<file path="src/rtl/mult_div_unit_pkg.sv">
// rtl/mult_div_unit_pkg.sv - op/state encodings and iteration constants for mult_div_unit
package mult_div_unit_pkg;

  localparam int ITER  = 32;
  localparam int CNT_W = $clog2(ITER);

  localparam logic [1:0] OP_MULT  = 2'b00;
  localparam logic [1:0] OP_MULTU = 2'b01;
  localparam logic [1:0] OP_DIV   = 2'b10;
  localparam logic [1:0] OP_DIVU  = 2'b11;

  localparam logic [1:0] ST_IDLE  = 2'd0;
  localparam logic [1:0] ST_RUN   = 2'd1;
  localparam logic [1:0] ST_FIXUP = 2'd2;
  localparam logic [1:0] ST_DONE  = 2'd3;

  function automatic logic op_is_div(input logic [1:0] op);
    return (op == OP_DIV) || (op == OP_DIVU);
  endfunction

  function automatic logic op_is_signed(input logic [1:0] op);
    return (op == OP_MULT) || (op == OP_DIV);
  endfunction

endpackage

</file>
<file path="src/rtl/abs_neg_32.sv">
// rtl/abs_neg_32.sv - conditional two's-complement negation (operand abs and result fix-up)
module abs_neg_32 #(
  parameter int W = 32
) (
  input  logic         neg,
  input  logic [W-1:0] x,
  output logic [W-1:0] y
);

  assign y = neg ? (~x + W'(1)) : x;

endmodule

</file>
<file path="src/rtl/mult_div_unit.sv">
// rtl/mult_div_unit.sv - iterative MULT/MULTU/DIV/DIVU engine driving the HI/LO registers
// Optional MULDIV_ZERO_SKIP_EN: zero operands bypass RUN and go straight to FIXUP.
module mult_div_unit
  import mult_div_unit_pkg::*;
#(
  parameter int WIDTH = 32
) (
  input  logic             clock,
  input  logic             reset,
  input  logic             start,
  input  logic [1:0]       op,
  input  logic [WIDTH-1:0] a,
  input  logic [WIDTH-1:0] b,
  output logic             busy,
  output logic             done,
  output logic             hiloWrite,
  output logic [WIDTH-1:0] hi,
  output logic [WIDTH-1:0] lo
);

  localparam int W2 = 2 * WIDTH;

  logic [1:0]       state_q, state_d;
  logic [CNT_W-1:0] cnt_q, cnt_d;
  logic             div_q, div_d;
  logic             neg_res_q, neg_res_d;
  logic             neg_rem_q, neg_rem_d;
  logic [WIDTH-1:0] opnd_q, opnd_d;
  logic [W2-1:0]    acc_q, acc_d;
  logic [WIDTH-1:0] hi_q, hi_d;
  logic [WIDTH-1:0] lo_q, lo_d;

  logic             is_div_in, neg_a_in, neg_b_in, accept;
  logic [WIDTH-1:0] abs_a, abs_b, quot_fix, rem_fix;
  logic [W2-1:0]    prod_fix;
  logic [WIDTH:0]   mul_sum, rem_sh;
  logic [WIDTH-1:0] rem_diff;
  logic             rem_ge;

  assign is_div_in = op_is_div(op);
  assign neg_a_in  = op_is_signed(op) & a[WIDTH-1];
  assign neg_b_in  = op_is_signed(op) & b[WIDTH-1];
  // DONE also accepts so a new op can start on the edge that retires the old one
  assign accept    = start & ((state_q == ST_IDLE) | (state_q == ST_DONE));

  abs_neg_32 #(.W(WIDTH)) u_abs_a     (.neg(neg_a_in), .x(a), .y(abs_a));
  abs_neg_32 #(.W(WIDTH)) u_abs_b     (.neg(neg_b_in), .x(b), .y(abs_b));
  abs_neg_32 #(.W(W2))    u_fix_prod  (.neg(~div_q & neg_res_q), .x(acc_q), .y(prod_fix));
  abs_neg_32 #(.W(WIDTH)) u_fix_quot  (.neg(div_q & neg_res_q), .x(acc_q[WIDTH-1:0]), .y(quot_fix));
  abs_neg_32 #(.W(WIDTH)) u_fix_rem   (.neg(div_q & neg_rem_q), .x(acc_q[W2-1:WIDTH]), .y(rem_fix));

  assign mul_sum  = {1'b0, acc_q[W2-1:WIDTH]} + {1'b0, opnd_q};
  assign rem_sh   = acc_q[W2-1:WIDTH-1];
  assign rem_ge   = rem_sh >= {1'b0, opnd_q};
  assign rem_diff = rem_sh[WIDTH-1:0] - opnd_q;

`ifdef MULDIV_ZERO_SKIP_EN
  logic skip_in;
  assign skip_in = (b == '0) | (~is_div_in & (a == '0));
`endif

  always_comb begin
    state_d   = state_q;
    cnt_d     = cnt_q;
    div_d     = div_q;
    neg_res_d = neg_res_q;
    neg_rem_d = neg_rem_q;
    opnd_d    = opnd_q;
    acc_d     = acc_q;
    hi_d      = hi_q;
    lo_d      = lo_q;

    case (state_q)
      ST_RUN: begin
        if (div_q) begin
          acc_d = rem_ge ? {rem_diff, acc_q[WIDTH-2:0], 1'b1}
                         : {rem_sh[WIDTH-1:0], acc_q[WIDTH-2:0], 1'b0};
        end else begin
          acc_d = acc_q[0] ? {mul_sum, acc_q[WIDTH-1:1]} : {1'b0, acc_q[W2-1:1]};
        end
        cnt_d = cnt_q + CNT_W'(1);
        if (cnt_q == CNT_W'(ITER - 1)) state_d = ST_FIXUP;
      end
      ST_FIXUP: begin
        if (div_q) begin
          hi_d = rem_fix;
          lo_d = quot_fix;
        end else begin
          {hi_d, lo_d} = prod_fix;
        end
        state_d = ST_DONE;
      end
      ST_DONE: state_d = ST_IDLE;
      default: ;
    endcase

    if (accept) begin
      div_d     = is_div_in;
      // a zero divisor leaves the quotient unsigned; negRem alone restores hi to the dividend
      neg_res_d = (a[WIDTH-1] ^ b[WIDTH-1]) & op_is_signed(op) & (~is_div_in | (b != '0));
      neg_rem_d = neg_a_in & is_div_in;
      opnd_d    = is_div_in ? abs_b : abs_a;
      acc_d     = {{WIDTH{1'b0}}, (is_div_in ? abs_a : abs_b)};
      cnt_d     = '0;
      state_d   = ST_RUN;
`ifdef MULDIV_ZERO_SKIP_EN
      if (skip_in) begin
        acc_d   = is_div_in ? {abs_a, {WIDTH{1'b1}}} : '0;
        state_d = ST_FIXUP;
      end
`endif
    end
  end

  always_ff @(posedge clock) begin
    if (reset) begin
      state_q   <= ST_IDLE;
      cnt_q     <= '0;
      div_q     <= 1'b0;
      neg_res_q <= 1'b0;
      neg_rem_q <= 1'b0;
      opnd_q    <= '0;
      acc_q     <= '0;
      hi_q      <= '0;
      lo_q      <= '0;
    end else begin
      state_q   <= state_d;
      cnt_q     <= cnt_d;
      div_q     <= div_d;
      neg_res_q <= neg_res_d;
      neg_rem_q <= neg_rem_d;
      opnd_q    <= opnd_d;
      acc_q     <= acc_d;
      hi_q      <= hi_d;
      lo_q      <= lo_d;
    end
  end

  assign busy      = (state_q != ST_IDLE);
  assign done      = (state_q == ST_DONE);
  assign hiloWrite = done;
  assign hi        = hi_q;
  assign lo        = lo_q;

endmodule

</file>
<file path="config.mk">
export PLATFORM = asap7
export DESIGN_NAME = mult_div_unit
export DESIGN_NICKNAME = d
export VERILOG_FILES = /design/src/rtl/mult_div_unit_pkg.sv /design/src/rtl/abs_neg_32.sv /design/src/rtl/mult_div_unit.sv
export SDC_FILE = /design/constraint.sdc
export NUM_CORES = 1
export LEC_CHECK = 0
export ABC_AREA = 1
export BUFFER_PORTS_ARGS = -buffer_cell BUFx2_ASAP7_75t_R
export CAP_MARGIN = 5
export CORE_UTILIZATION = 50
export CORNER = WC
export CTS_CLUSTER_DIAMETER = 10
export DETAILED_ROUTE_END_ITERATION = 8
export GPL_TIMING_DRIVEN = 0
export PLACE_DENSITY = 0.7
export SYNTH_ARGS = -nofsm -noshare
export SYNTH_HDL_FRONTEND = slang
export SYNTH_SLANG_ARGS = --single-unit
</file>
<file path="constraint.sdc">
# times in ps, capacitances in fF
create_clock -name clock -period 720 [get_ports clock]
set_clock_uncertainty 15 [all_clocks]
set_input_delay 108 -clock clock [delete_from_list [all_inputs] [get_ports clock]]
set_output_delay 108 -clock clock [all_outputs]
set_load 0.5 [all_outputs]
</file>
==> results.yml <==
clock_tree:
  cts_sinks: 170
  cts_made_buffers: 17
  ctsHtreeMaxLevel: 4
  clockRootBuffer: "BUFx8"
  clockBufferDepth: 2
  clock_latency_ps: 123
  ctsResizeCount: 0
  cts_hold_buf: 0
  post-cts-setup-buffers: 0
  cts_tree: "built"
  path_clk_slew_ps: 22
drt:
  wire_per_inst_um: 2.88
  drc: 0
  dr.pass1.iters: 6
  drt-initial-drc-count: 437
  vias_per_cell: 7.98
  vias: 23800
  antenna_left: 0
  totalWireLength_um: 8580
grt:
  grt_pass1_vias: 21200
  grt_start_max_net_pins: 19
  grt.total_usage: 0.151
  grt_pass1_wl_um: 12500
  grt.overflow.total: 0
sta:
  fmax_mhz: 1530
  slew_headroom: 0.430
  slew_viol_final: 0
  hold_viol_final: 0
  period_minus_slack_ps: 653
  rsz0062_at_grt: "no"
  setup_tns_ps: 0
  worst-slew-pin-transition_ps: 182
  post-route-period-util: 0.907
  setup_violations: 0
floorplanning:
  start_util: 0.503
  die-area_um2: 683
  core_um2: 579
  die_w_um: 26.1
  std_cell_rows: 89
  die_height_um: 26.1
  boundaryPins: 136
logic_synthesis:
  synth_cell_type_count: 47
  avgSynthCellArea_um2: 0.111
  synthTopCellsByArea: "DFFHQNx1 (17%), AOI21x1 (12%), XOR2x2 (9.2%), AO21x1 (7.0%), NAND2x1 (6.8%)"
  syn_nets: 2707
  netlist_instances: 2636
  synth_most_common_cell: "INVx1"
  synth_top_area_share: 0.170
  yosysWarnings: 1
  synth_top_cells_by_count: "INVx1 (359), AOI21x1 (304), AO21x1 (233)"
  seq_area_frac_synth: 0.170
  synth_area_leader_cell: "DFFHQNx1"
  syn-cell-area_um2: 291
  ys.flop_type: "DFFHQNx1"
  async_flop_share: 0
  synth_seq_cells: 170
worst_setup_path:
  arrival_ps: 737
  endpoint_kind: "register"
  start_kind: "register"
  max_stage_delay_ps: 96
  crit_required_ps: 804
  worstSetupPathType: "register to register"
  path_cells: "INVx1 > NOR2x2 > INVx2 > AND3x1 > BUFx3 > NOR2x1 > BUFx2 > INVx2 > BUFx2 > OA21x2 > OA21x2"
  slowest_stage: "DFFHQNx1"
  worstPathMaxFanout: 10
final_layout:
  area_delta_synth_final_pct: 8.18
  utilization: 0.545
  drive_above_1_share: 0.325
  nFillCells: 3182
  layout.nets: 2860
  multi_input_area_um2: 209
  diodes: 0
  seqCellArea_um2: 49.6
place:
  gp_congestion: 0.685
  io_buffer_count: 134
  place_hpwl_um: 7340
flow_run:
  cap_viol_max_count: 0
power:
  cellLeakagePower_nw: 4010
  total_power_mw: 1.03
  power_density_nw_per_um2: 3250
  ir_drop_v: 0.00151
min_path:
  hp-class: "input port to register"
run_status:
  run_status: "finished clean"
## worst max-delay path: cells and delay by family, from the launching register on
kind	cells	cell delay, ps
flip-flops	1	96
AO/OA/AOI/OAI	2	76
AND/OR/NAND/NOR	3	146
buffers and inverters	6	290
## through the flow
step | setup slack (ps) | area, um^2 | hold WS, ps | instances
3_3_place_gp | 87.4 | 306 | 81.1 | 2948
3_5_place_dp | 81.9 | 306 | 83.2 | 2948
4_1_cts | 83.8 | 315 | 19.3 | 2980
2_1_floorplan | 169 | 291 | 79.4 | 2636
5_1_grt | 54.6 | 315 | 24.8 | 2980
6_report | 66.8 | 315 | 26.9 | 2980
## final cells by class
cell class,instances,share of cell area
Sequential cell,170,0.157
Buffer,152,0.0492
Timing Repair Buffer,134,0.0310
Tap cell,178,0.0165
Multi-Input combinational cell,1931,0.663
Clock inverter,14,0.0111
Clock buffer,18,0.0171
Inverter,383,0.0552
## where the power goes
group	internal, mW	switching, mW	total (mW)
clock network	0.139	0.115	0.254
logic	0.219	0.300	0.522
registers	0.236	0.0128	0.250
total	0.594	0.427	1.03
## layer usage
metal  wire length (um)  GRT usage
M6                    2          0
M5                  278     0.0346
M3                 4300      0.320
M7                    0          0
M2                 2890      0.326
M4                 1100     0.0492
## path summary, 6_finish.rpt
path	from	to	slack, ps	cells after the start
worst min-delay path	a[31]	neg_res_q	27	3
worst max register to register	state_q[0]	acc_q[18]	67	11
worst max-delay path	state_q[0]	acc_q[18]	67	11
worst min register to register	hi[14]	hi[14]	83	2
## flip-flops by register name, indices dropped and copies added (netlist names)
name,count
neg_rem_q,1
acc_q,64
opnd_q,32
div_q,1
hi,32
neg_res_q,1
lo,32
state_q,2
cnt_q,5
## placed cells by master (no fill, tap or decap), drive strengths merged, types with 2 or more instances in the layout
cell type / netlist / routed
XOR2: 168 / 168
OR2: 19 / 19
OA21: 164 / 164
CKINVDC: 0 / 9
AOI22: 7 / 7
XNOR2: 48 / 48
INV: 383 / 388
NOR2: 230 / 230
AO21: 233 / 233
AND2: 139 / 139
OR4: 4 / 4
NOR3: 8 / 8
AND5: 2 / 2
OAI21: 160 / 160
AO32: 3 / 3
AOI211: 4 / 4
NAND2: 243 / 243
OR3: 13 / 13
FA: 2 / 2
AND3: 81 / 81
AO221: 31 / 31
AND4: 16 / 16
AO22: 18 / 18
AOI21: 304 / 304
DFFHQN: 170 / 170
NAND3: 23 / 23
MAJ: 7 / 7
BUF: 152 / 304
## cell families after synthesis
| family | after synthesis | share of synthesized area |
|---|---|---|
| flops | 170 | 0.170 |
| compound gates | 927 | 0.346 |
| fa+ha+maj | 9 | 0.00455 |
| buf+inv | 535 | 0.113 |
| xor+xnor | 216 | 0.119 |
| simple gates | 779 | 0.248 |
No activity file was read; power rests on OpenSTA's default activity.
